`src/rtl/crc_pkg.sv`:
```
// Shared definitions for the CRC32 message path (packer and checker).
package crc_pkg;

  localparam int unsigned WORD_W        = 32;
  localparam int unsigned BYTE_W        = 8;
  localparam int unsigned CRC_MSG_WORDS = 8;
  localparam int unsigned CRC_MSG_BYTES = 32;

  localparam logic [BYTE_W-1:0] CRC_PAD_BYTE = 8'h00;

  typedef enum logic [1:0] {
    COLLECT = 2'd0,
    PAD     = 2'd1,
    DROP    = 2'd2,
    GAP     = 2'd3
  } packer_state_e;

endpackage

```
`src/rtl/crc_word_assembler.sv`:
```
// Little-endian byte lane merge: places the incoming byte in its lane on top of the
// lanes already collected, and optionally fills the higher lanes with the pad byte.
module crc_word_assembler
  import crc_pkg::*;
#(
  parameter logic [BYTE_W-1:0] PAD_BYTE = CRC_PAD_BYTE
) (
  input  logic [BYTE_W-1:0] i_byte,
  input  logic [1:0]        i_lane,
  input  logic              i_pad,
  input  logic [WORD_W-1:0] i_partial,
  output logic [WORD_W-1:0] o_word,
  output logic              o_complete
);

  localparam int unsigned Lanes = WORD_W / BYTE_W;

  // Lanes below the current one come from the partial word, lanes above are pad or zero.
  always_comb begin
    o_word = '0;
    for (int n = 0; n < Lanes; n++) begin
      if (2'(n) < i_lane) begin
        o_word[n*BYTE_W +: BYTE_W] = i_partial[n*BYTE_W +: BYTE_W];
      end else if (2'(n) == i_lane) begin
        o_word[n*BYTE_W +: BYTE_W] = i_byte;
      end else if (i_pad) begin
        o_word[n*BYTE_W +: BYTE_W] = PAD_BYTE;
      end
    end
  end

  assign o_complete = (i_lane == 2'd3) || i_pad;

endmodule

```
`src/rtl/crc_msg_packer.sv`:
```
// Byte-stream to fixed-size word-block packer feeding the CRC32 checker. Every message
// becomes exactly WORDS_PER_MSG words, then an idle gap lets the checker drain.
module crc_msg_packer
  import crc_pkg::*;
#(
  parameter int unsigned       WORDS_PER_MSG = CRC_MSG_WORDS,
  parameter int unsigned       GAP_CYCLES    = 3,
  parameter logic [BYTE_W-1:0] PAD_BYTE      = CRC_PAD_BYTE
) (
  input  logic              clk_i,
  input  logic              rst_i,
  input  logic [BYTE_W-1:0] s_data_i,
  input  logic              s_valid_i,
  input  logic              s_last_i,
  output logic              s_ready_o,
  output logic [WORD_W-1:0] data_o,
  output logic              data_valid_o,
  output logic              data_last_o,
  output logic [5:0]        msg_len_o,
  output logic              overflow_o
);

  localparam int unsigned WordCntW = (WORDS_PER_MSG > 1) ? $clog2(WORDS_PER_MSG) : 1;
  localparam int unsigned GapW     = (GAP_CYCLES > 0) ? $clog2(GAP_CYCLES + 1) : 1;

  localparam logic [WordCntW-1:0] LastWord    = WordCntW'(WORDS_PER_MSG - 1);
  localparam logic [GapW-1:0]     GapLoad     = GapW'(GAP_CYCLES);
  // The drop path starts its gap one cycle earlier (no data_last cycle precedes it).
  localparam logic [GapW-1:0]     GapLoadDrop = (GAP_CYCLES > 0) ? GapW'(GAP_CYCLES - 1) : '0;
  localparam logic [5:0]          MaxLen      = 6'(CRC_MSG_BYTES);

  localparam logic [1:0] S_COLLECT = COLLECT;
  localparam logic [1:0] S_PAD     = PAD;
  localparam logic [1:0] S_DROP    = DROP;
  localparam logic [1:0] S_GAP     = GAP;

  logic [1:0]          r_state, w_state_n;
  logic [1:0]          r_lane, w_lane_n;
  logic [WordCntW-1:0] r_word, w_word_n;
  logic [5:0]          r_bytes, w_bytes_n;
  logic [GapW-1:0]     r_gap, w_gap_n;
  logic [WORD_W-1:0]   r_partial, w_partial_n;
  logic                r_ready, w_ready_n;
  logic [WORD_W-1:0]   r_data, w_data_n;
  logic                r_valid, w_valid_n;
  logic                r_last, w_last_n;
  logic [5:0]          r_len, w_len_n;
  logic                r_ovf, w_ovf_n;

  logic              w_accept;
  logic              w_final_word;
  logic [5:0]        w_bytes_inc;
  logic [WORD_W-1:0] w_asm_word;
  logic              w_asm_complete;

  assign w_accept     = s_valid_i && r_ready;
  assign w_final_word = (r_word == LastWord);
  assign w_bytes_inc  = (r_bytes == MaxLen) ? r_bytes : r_bytes + 6'd1;

  crc_word_assembler #(
    .PAD_BYTE (PAD_BYTE)
  ) u_asm (
    .i_byte     (s_data_i),
    .i_lane     (r_lane),
    .i_pad      (s_last_i),
    .i_partial  (r_partial),
    .o_word     (w_asm_word),
    .o_complete (w_asm_complete)
  );

  // Next-state, counter and registered-output decode.
  always_comb begin
    w_state_n   = r_state;
    w_lane_n    = r_lane;
    w_word_n    = r_word;
    w_bytes_n   = r_bytes;
    w_gap_n     = r_gap;
    w_partial_n = r_partial;
    w_data_n    = r_data;
    w_valid_n   = 1'b0;
    w_last_n    = 1'b0;
    w_len_n     = '0;
    w_ovf_n     = 1'b0;

    case (r_state)
      S_COLLECT: begin
        if (w_accept) begin
          w_bytes_n = w_bytes_inc;
          if (w_asm_complete) begin
            w_data_n    = w_asm_word;
            w_valid_n   = 1'b1;
            w_lane_n    = '0;
            w_partial_n = '0;
            if (s_last_i) begin
              if (w_final_word) begin
                w_last_n  = 1'b1;
                w_len_n   = w_bytes_inc;
                w_state_n = S_GAP;
                w_gap_n   = GapLoad;
              end else begin
                w_word_n  = r_word + 1'b1;
                w_state_n = S_PAD;
              end
            end else if (w_final_word) begin
              // Capacity reached without last: close the block, discard the rest.
              w_last_n  = 1'b1;
              w_ovf_n   = 1'b1;
              w_len_n   = w_bytes_inc;
              w_state_n = S_DROP;
            end else begin
              w_word_n = r_word + 1'b1;
            end
          end else begin
            w_lane_n    = r_lane + 2'd1;
            w_partial_n = w_asm_word;
          end
        end
      end

      S_PAD: begin
        w_data_n  = {(WORD_W / BYTE_W){PAD_BYTE}};
        w_valid_n = 1'b1;
        if (w_final_word) begin
          w_last_n  = 1'b1;
          w_len_n   = r_bytes;
          w_state_n = S_GAP;
          w_gap_n   = GapLoad;
        end else begin
          w_word_n = r_word + 1'b1;
        end
      end

      S_DROP: begin
        if (w_accept && s_last_i) begin
          if (GAP_CYCLES == 0) begin
            w_state_n   = S_COLLECT;
            w_lane_n    = '0;
            w_word_n    = '0;
            w_bytes_n   = '0;
            w_partial_n = '0;
          end else begin
            w_state_n = S_GAP;
            w_gap_n   = GapLoadDrop;
          end
        end
      end

      default: begin
        if (r_gap == '0) begin
          w_state_n   = S_COLLECT;
          w_lane_n    = '0;
          w_word_n    = '0;
          w_bytes_n   = '0;
          w_partial_n = '0;
        end else begin
          w_gap_n = r_gap - 1'b1;
        end
      end
    endcase

    w_ready_n = (w_state_n == S_COLLECT) || (w_state_n == S_DROP);
  end

  // State and output registers; reset discards any partially built message.
  always_ff @(posedge clk_i or posedge rst_i) begin
    if (rst_i) begin
      r_state   <= S_COLLECT;
      r_lane    <= '0;
      r_word    <= '0;
      r_bytes   <= '0;
      r_gap     <= '0;
      r_partial <= '0;
      r_ready   <= 1'b0;
      r_data    <= '0;
      r_valid   <= 1'b0;
      r_last    <= 1'b0;
      r_len     <= '0;
      r_ovf     <= 1'b0;
    end else begin
      r_state   <= w_state_n;
      r_lane    <= w_lane_n;
      r_word    <= w_word_n;
      r_bytes   <= w_bytes_n;
      r_gap     <= w_gap_n;
      r_partial <= w_partial_n;
      r_ready   <= w_ready_n;
      r_data    <= w_data_n;
      r_valid   <= w_valid_n;
      r_last    <= w_last_n;
      r_len     <= w_len_n;
      r_ovf     <= w_ovf_n;
    end
  end

  assign s_ready_o    = r_ready;
  assign data_o       = r_data;
  assign data_valid_o = r_valid;
  assign data_last_o  = r_last;
  assign msg_len_o    = r_len;
  assign overflow_o   = r_ovf;

endmodule

```
`config.mk`:
```
export PLATFORM = ihp-sg13g2
export DESIGN_NAME = crc_msg_packer
export DESIGN_NICKNAME = d
export VERILOG_FILES = /design/src/rtl/crc_pkg.sv /design/src/rtl/crc_word_assembler.sv /design/src/rtl/crc_msg_packer.sv
export SDC_FILE = /design/constraint.sdc
export NUM_CORES = 1
export LEC_CHECK = 0
export ABC_AREA = 1
export BUFFER_PORTS_ARGS = -buffer_cell sg13g2_buf_2
export CAP_MARGIN = 10
export CORE_AREA = 18 18 146 149
export CTS_CLUSTER_SIZE = 4
export DETAILED_ROUTE_END_ITERATION = 12
export DIE_AREA = 0 0 164 167
export SYNTH_ARGS = -nofsm -noshare
export SYNTH_HDL_FRONTEND = slang
export SYNTH_SLANG_ARGS = --single-unit
```
`constraint.sdc`:
```
create_clock -name clk_i -period 5.1 [get_ports clk_i]
set_clock_uncertainty 0.05 [all_clocks]
set_input_delay 1.53 -clock clk_i [delete_from_list [all_inputs] [get_ports clk_i]]
set_output_delay 1.53 -clock clk_i [all_outputs]
set_load 0.05 [all_outputs]
```
==> impl_metrics.csv, run 1 <==
group,metric,value,unit
floorplanning,tap_cells,0,
synthesis,netlist_area,6420,sq um
setup_path,rr_worst_depth,9,
setup_path,cp-end-kind,"flip-flop",
grt,grt_max_degree,17,
layout,diodes,0,
floorplanning,io_pins,54,
route,firstDrtPassIters,4,
timing,layout_min_cycle_time,2.49,ns
outcome,outcome,"finished with violations",
setup_path,slowest_stage,"nor2_2",
synthesis,synth_nets,389,
timing,rsz0062_at_grt,"no",
setup_path,cp_data_arrival_time,2.64,ns
clock_network,numCtsBuffers,17,
floorplanning,die-area,27400,sq um
setup_path,rrSetupSlack,3.64,ns
worst_hold_path,hold_class,"flip-flop to flip-flop",
run,max_cap_violations,0,
synthesis,synth_cell_types,22,
floorplanning,start_util,39.2,%
timing,hold_violations,0,
setup_path,cp.required,5.25,ns
grt,grt_pass1_wl,19300,microns
clock_network,cts_tree,"done",
clock_network,ctsHoldBuffers,0,
clock_network,path_clk_slew,0.03,ns
worst_hold_path,min_path_cells,2,
layout,final_cell_mix,"113 x nand2_1, 81 x dfrbpq_1, 79 x o21ai_1",
layout,fill_cells,1000,
route,top_layer,"Metal4",
grt,grt_pass1_vias,3018,
grt,antenna_found_initial,0,
timing,worstMarginPinSlew,0.435,ns
layout,final_common_cell,"nand2_1",
route,drc,0,
layout,syn_to_final_growth,15.8,%
route,wirelength,12000,microns
power_and_ir_drop,p_per_area,238,nW/um^2
grt,groute.usage.overall,6.22,%
timing,setup_slack,2.61,ns
clock_network,cts_root_buf,"buf_4",
timing,tns,0,ns
placed_design,dpl.hpwl,9000,microns
clock_network,cts_resized,0,
setup_path,cp-start-kind,"input pin",
placed_design,place_ws,2.26,ns
placed_design,postPlaceCellArea,6970,sq um
route,drt_iter0_drc,144,
clock_network,htreeDepth,4,
layout,nets,477,
setup_path,critPathMaxFanout,8,
timing,timing.final.max_slew_violations,0,
synthesis,yosys_warnings,1,
synthesis,avgSynthCellArea,17.0,sq um
synthesis,synth_cells,377,
synthesis,yosysSeqAreaShare,61.8,%
route,via_count,2831,
route,dr_wl_metal4,142,microns
floorplanning,fp.coreArea,16400,sq um
timing,maxSlewHeadroom,82.6,%
timing,max_freq,0.402,GHz
power_and_ir_drop,ir_worst_vdd,0.00381,V
grt,grt_overflow,0,
power_and_ir_drop,leakage,594,nW
outcome,violations,"fanout limit",
timing,finalHoldWorstSlack,0.239,ns
timing,setup_viol,0,
synthesis,synth_seq_cells,81,
route,wl_metal2,6390,microns
route,routedWlPerCell,25.1,microns
timing,drv_fanout,1,
floorplanning,dieHeight,167,microns
timing,fin_crit_sh,48.8,%
setup_path,worstSetupPathType,"input pin to flip-flop",
layout,fin_area,7440,sq um
placed_design,place.gp.congestion,0.474,
floorplanning,fp-row-count,34,
clock_network,postCtsSetupBuffers,0,
clock_network,cts_sinks,81,
route,ant_nets,0,
route,viasPerCell,5.92,
clock_network,clk_latency,0.34,ns
layout,drive_above_1_share,16.5,%
route,wl_metal3,5450,microns
placed_design,portBuffers,53,
setup_path,crit_chain,"buf_2, nand2_1, nor2_2, inv_4, nor3_2, inv_4, buf_1, buf_1, o21ai_1",
setup_path,slowest_delay,0.20,ns
clock_network,clk_path_buf_depth,2,
floorplanning,die_w,164,microns
power_and_ir_drop,finalPower,1.77,mW
[final cells by class]
cell class / instances / area (sq um) / area share, %
inverter: 32 / 187 / 2.51
clock inverter: 15 / 81.6 / 1.10
multi-input combinational: 251 / 2120 / 28.5
clock buffer: 17 / 392 / 5.27
timing repair buffer: 82 / 691 / 9.29
sequential: 81 / 3970 / 53.3
[cells by family (layout without fill, tap and decap cells)]
logic type	after synthesis	after routing	share of synthesized area [%]
simple gates	150	150	18.0
compound gates	98	98	14.3
buf+inv	45	146	5.23
flops	81	81	61.8
xor+xnor	3	3	0.678
[synthesized netlist by cell type, drive strengths merged]
| library cell | count | area [sq um] |
|---|---|---|
| inv | 32 | 187 |
| xor2 | 1 | 14.5 |
| nand2 | 114 | 831 |
| buf | 13 | 149 |
| xnor2 | 2 | 29.0 |
| nor3 | 3 | 34.5 |
| nand3 | 10 | 90.7 |
| nand3b | 1 | 12.7 |
| a22oi | 17 | 184 |
| a21oi | 2 | 18.1 |
| nor2b | 2 | 18.1 |
| o21ai | 79 | 717 |
| dfrbpq | 81 | 3970 |
| nor2 | 14 | 116 |
| nand2b | 6 | 54.4 |
[where the power goes]
| part | internal (mW) | total (mW) | switching [mW] |
|---|---|---|---|
| clock | 0.245 | 0.417 | 0.171 |
| sequential | 0.996 | 1.03 | 0.0368 |
| combinational | 0.0929 | 0.324 | 0.231 |
| total | 1.33 | 1.77 | 0.438 |
[metal layers]
layer   GRT usage (%)  vias up
Metal1              -     1500
Metal2           15.5     1296
Metal3           9.97       35
Metal4              0        0
Metal5              0        -
[through the flow]
step / util (%) / std cells
4_1_cts: 45.3 / 478
3_5_place_dp: 42.5 / 446
3_3_place_gp: 42.5 / 446
5_1_grt: 45.3 / 478
6_report: 45.3 / 478
2_1_floorplan: - / 377
[final timing paths]
check,start,end
max,s_valid_i,r_partial[22]
max reg2reg,r_lane[1],data_o[0]
min in group asynchronous,rst_i,r_gap[0]
min reg2reg,data_o[1],data_o[1]
max in group asynchronous,rst_i,data_o[4]
min,data_o[1],data_o[1]
[sequential cells by signal (all words and copies together), names as in the netlist]
signal,cells
overflow_o,1
r_partial,24
r_lane,2
r_gap,2
s_ready_o,1
data_valid_o,1
msg_len_o,6
r_state,2
data_o,32
r_word,3
r_bytes,6
data_last_o,1
[worst max-delay path: cells and delay by family]
kind / cells / cell delay [ns]
AND/OR/NAND/NOR: 3 / 0.46
buffers and inverters: 5 / 0.53
AO/OA/AOI/OAI: 1 / 0.11
(Power assumes the default switching activity.)
==> inputs of run 2 (changes only) <==
Clock period 5.1 ns to 2.4 ns, I/O delays scaled along.
==> impl_metrics.csv, run 2 (synthesis results as in run 1) <==
group,metric,value,unit
route,routedWlPerCell,25.0,microns
floorplanning,fp-row-count,34,
setup_path,rrSetupSlack,1.06,ns
timing,setup_slack,0.855,ns
floorplanning,dieHeight,167,microns
grt,grt_pass1_wl,19200,microns
floorplanning,die-area,27400,sq um
power_and_ir_drop,leakage,589,nW
route,wl_metal2,6330,microns
clock_network,ctsHoldBuffers,0,
floorplanning,fp.coreArea,16400,sq um
route,drt_iter0_drc,141,
route,viasPerCell,5.89,
grt,grt_max_degree,17,
floorplanning,io_pins,54,
setup_path,cp-start-kind,"input pin",
clock_network,htreeDepth,4,
grt,grt_pass1_vias,2935,
layout,final_cell_mix,"113 x nand2_1, 81 x dfrbpq_1, 79 x o21ai_1",
timing,rsz0062_at_grt,"no",
run,max_cap_violations,0,
timing,hold_violations,0,
clock_network,cts_tree,"done",
clock_network,postCtsSetupBuffers,0,
clock_network,clk_latency,0.34,ns
setup_path,r2r_end,"data_o[28]",
floorplanning,start_util,39.2,%
route,ant_nets,0,
setup_path,cp_data_arrival_time,1.70,ns
route,drc,0,
outcome,outcome,"finished with violations",
setup_path,crit_end,"data_o[5]",
clock_network,cts_resized,0,
timing,worstMarginPinSlew,0.405,ns
setup_path,cp-end-kind,"flip-flop",
power_and_ir_drop,finalPower,3.78,mW
worst_hold_path,hold_class,"flip-flop to flip-flop",
timing,fin_crit_sh,64.4,%
route,firstDrtPassIters,4,
layout,syn_to_final_growth,16.7,%
layout,final_common_cell,"nand2_1",
grt,antenna_found_initial,0,
setup_path,rr_startpoint,"r_lane[1]",
clock_network,path_clk_slew,0.03,ns
setup_path,rr_worst_depth,8,
layout,multi_input_area,2120,sq um
setup_path,cp-startpoint,"s_valid_i",
grt,groute.usage.overall,6.27,%
clock_network,cts_sinks,81,
timing,maxSlewHeadroom,83.8,%
layout,diodes,0,
power_and_ir_drop,ir_worst_vdd,0.00823,V
timing,layout_min_cycle_time,1.54,ns
route,via_count,2857,
route,dr_wl_metal4,191,microns
layout,fin_area,7500,sq um
timing,timing.final.max_slew_violations,0,
floorplanning,die_w,164,microns
timing,max_freq,0.647,GHz
outcome,violations,"fanout limit",
placed_design,portBuffers,53,
floorplanning,tap_cells,0,
route,wl_metal3,5590,microns
timing,tns,0,ns
layout,fill_cells,998,
placed_design,dpl.hpwl,9150,microns
setup_path,worstSetupPathType,"input pin to flip-flop",
timing,drv_fanout,1,
placed_design,place_ws,0.499,ns
placed_design,postPlaceCellArea,7030,sq um
power_and_ir_drop,p_per_area,504,nW/um^2
setup_path,cp.required,2.55,ns
setup_path,critPathMaxFanout,8,
clock_network,clk_path_buf_depth,2,
layout,ff_latch_area,3970,sq um
layout,nets,484,
layout,largest_register_ffs,32,
clock_network,numCtsBuffers,17,
clock_network,cts_root_buf,"buf_4",
timing,setup_viol,0,
layout,drive_above_1_share,17.1,%
grt,grt_overflow,0,
placed_design,place.gp.congestion,0.473,
route,wirelength,12100,microns
[run 2: through the flow]
step           instances  util, %  hold slack [ns]
6_report             485     45.7            0.237
3_5_place_dp         453     42.8            0.232
5_1_grt              485     45.7            0.252
3_3_place_gp         453     42.8            0.228
2_1_floorplan        377        -            0.218
4_1_cts              485     45.7            0.243
[run 2: critical path, cell delays in order]
cell,delay [ns]
buf_2,0.05
nand2_1,0.09
nor2_2,0.20
nand2_2,0.20
buf_1,0.15
buf_1,0.16
o21ai_1,0.11
[run 2: power by group]
group	switching [mW]	internal [mW]	total [mW]
clock network	0.361	0.521	0.882
registers	0.0768	2.12	2.19
logic	0.494	0.212	0.706
[run 2: worst min path at each step]
stage                    endpoint  slack [ns]  cells after the start          start
floorplan           r_partial[16]        0.22                      2  r_partial[16]
detailed placement     data_o[21]        0.23                      2     data_o[21]
global placement    r_partial[11]        0.23                      2  r_partial[11]
CTS                    data_o[24]        0.24                      2     data_o[24]
finish                 data_o[12]        0.24                      2     data_o[12]
global route        r_partial[21]        0.25                      2  r_partial[21]
[run 2: final cells by class]
type | count | share of cell area [%]
clock inverter | 15 | 1.09
sequential | 81 | 52.9
clock buffer | 17 | 5.23
multi-input combinational | 251 | 28.3
inverter | 32 | 2.49
timing repair buffer | 89 | 9.99
[run 2: per-layer routing]
layer	GRT usage, %	up-vias	part of all wire [%]
Metal5	0	-	0
Metal3	10.1	47	46
Metal4	0	0	1.6
Metal1	-	1513	-
Metal2	15.5	1297	52
==> inputs of run 3 (changes only) <==
Clock period 2.4 ns to 1.3 ns, I/O delays scaled along.
==> impl_metrics.csv, run 3 (synthesis results as in run 1) <==
group,metric,value,unit
run,max_cap_violations,0,
grt,grt_max_degree,17,
layout,final_common_cell,"nand2_1",
timing,drv_fanout,1,
layout,fill_cells,970,
floorplanning,io_pins,54,
timing,worstMarginPinSlew,0.331,ns
clock_network,clk_path_buf_depth,2,
worst_hold_path,min_to,"data_o[26]",
floorplanning,start_util,39.2,%
layout,final_cell_mix,"112 x nand2_1, 81 x dfrbpq_1, 79 x o21ai_1",
floorplanning,fp-row-count,34,
setup_path,rr_worst_depth,5,
worst_hold_path,min_path_cells,3,
power_and_ir_drop,leakage,582,nW
setup_path,worstSetupPathType,"flip-flop to flip-flop",
route,drc,0,
power_and_ir_drop,p_per_area,916,nW/um^2
clock_network,clk_latency,0.34,ns
placed_design,placedCellCount,470,
timing,rsz0062_at_grt,"no",
layout,drive_above_1_share,20.1,%
setup_path,r2r_end,"r_partial[6]",
timing,timing.final.max_slew_violations,0,
floorplanning,fp.coreArea,16400,sq um
setup_path,rrSetupSlack,0.14,ns
route,top_layer,"Metal4",
route,viasPerCell,5.80,
worst_hold_path,hold_class,"input pin to flip-flop",
route,wl_metal2,6410,microns
grt,grt_overflow,0,
layout,syn_to_final_growth,20.6,%
placed_design,place.gp.congestion,0.465,
setup_path,cp.required,1.46,ns
setup_path,rr_startpoint,"r_lane[1]",
route,via_count,2910,
timing,setup_viol,0,
clock_network,numCtsBuffers,17,
setup_path,cp_data_arrival_time,1.32,ns
layout,largest_register_ffs,32,
timing,tns,0,ns
clock_network,ctsHoldBuffers,0,
grt,antenna_found_initial,0,
layout,fin_cells,502,
grt,grt_pass1_vias,3018,
layout,nets,501,
route,drt_iter0_drc,131,
route,wl_metal3,5500,microns
route,dr_wl_metal4,130,microns
route,wirelength,12000,microns
placed_design,portBuffers,53,
clock_network,cts_root_buf,"buf_4",
outcome,outcome,"finished with violations",
timing,fin_crit_sh,89.3,%
grt,groute.usage.overall,6.12,%
clock_network,postCtsSetupBuffers,0,
clock_network,cts_tree,"done",
clock_network,path_clk_slew,0.04,ns
floorplanning,die_w,164,microns
layout,diodes,0,
route,ant_nets,0,
timing,hold_violations,0,
timing,layout_min_cycle_time,1.16,ns
setup_path,critPathMaxFanout,8,
route,firstDrtPassIters,4,
timing,max_freq,0.862,GHz
clock_network,cts_resized,0,
floorplanning,tap_cells,0,
power_and_ir_drop,ir_worst_vdd,0.0100,V
floorplanning,die-area,27400,sq um
clock_network,cts_sinks,81,
clock_network,htreeDepth,4,
route,routedWlPerCell,24.0,microns
floorplanning,dieHeight,167,microns
outcome,violations,"fanout limit",
worst_hold_path,worstHoldStart,"s_data_i[2]",
grt,grt_pass1_wl,19100,microns
placed_design,dpl.hpwl,8930,microns
timing,maxSlewHeadroom,86.8,%
setup_path,cp-end-kind,"flip-flop",
setup_path,cp-start-kind,"flip-flop",
[run 3: cell types whose count changed in the layout (fill, tap and decap cells not counted), sizes merged]
cell / previous run / this run
buf: 106 / 123
[run 3: area by class of cell]
cell class / count / area [sq um] / area share (%)
Sequential cell: 81 / 3970 / 51.2
Multi-Input combinational cell: 251 / 2120 / 27.4
Timing Repair Buffer: 106 / 989 / 12.8
Clock buffer: 17 / 392 / 5.06
Inverter: 32 / 192 / 2.48
Clock inverter: 15 / 81.6 / 1.05
[run 3: metal layers]
metal   vias to the layer above  global-route usage [%]
Metal4                        0                       0
Metal1                     1546                       -
Metal3                       33                    10.0
Metal2                     1331                    14.9
Metal5                        -                       0
[run 3: worst max path at each step]
stage	endpoint	from	depth (start not counted)	slack, ns
global placement	data_o[28]	s_valid_i	10	-0.04
floorplan	r_partial[12]	s_valid_i	7	0.08
global route	data_o[8]	r_lane[1]	9	0.05
detailed placement	data_o[8]	s_valid_i	10	-0.03
finish	r_partial[6]	r_lane[1]	5	0.14
CTS	data_o[8]	r_lane[1]	9	0.11
[run 3: worst max-delay path: stages (launching register included)]
cell,delay [ns]
dfrbpq_1,0.24
nor2_1,0.29
buf_2,0.20
nand2b_1,0.07
o21ai_1,0.09
o21ai_1,0.10
[run 3: metrics by stage]
| step | instance area, sq um | hold WS (ns) | setup slack [ns] | utilization (%) | total power [mW] |
|---|---|---|---|---|---|
| 2_1_floorplan | 6430 | 0.218 | 0.0788 | - | 5.01 |
| 3_3_place_gp | 7270 | 0.227 | -0.0366 | 44.3 | 5.46 |
| 3_5_place_dp | 7270 | 0.230 | -0.0252 | 44.3 | 5.49 |
| 4_1_cts | 7740 | 0.215 | 0.114 | 47.2 | 7.13 |
| 5_1_grt | 7750 | 0.198 | 0.0465 | 47.2 | 7.45 |
| 6_report | 7750 | 0.226 | 0.140 | 47.2 | 7.10 |
[run 3: report_power, final]
part	internal (mW)	total, mW	switching [mW]
combinational	0.492	1.41	0.918
clock	0.962	1.64	0.673
sequential	3.91	4.05	0.147
total	5.36	7.10	1.74
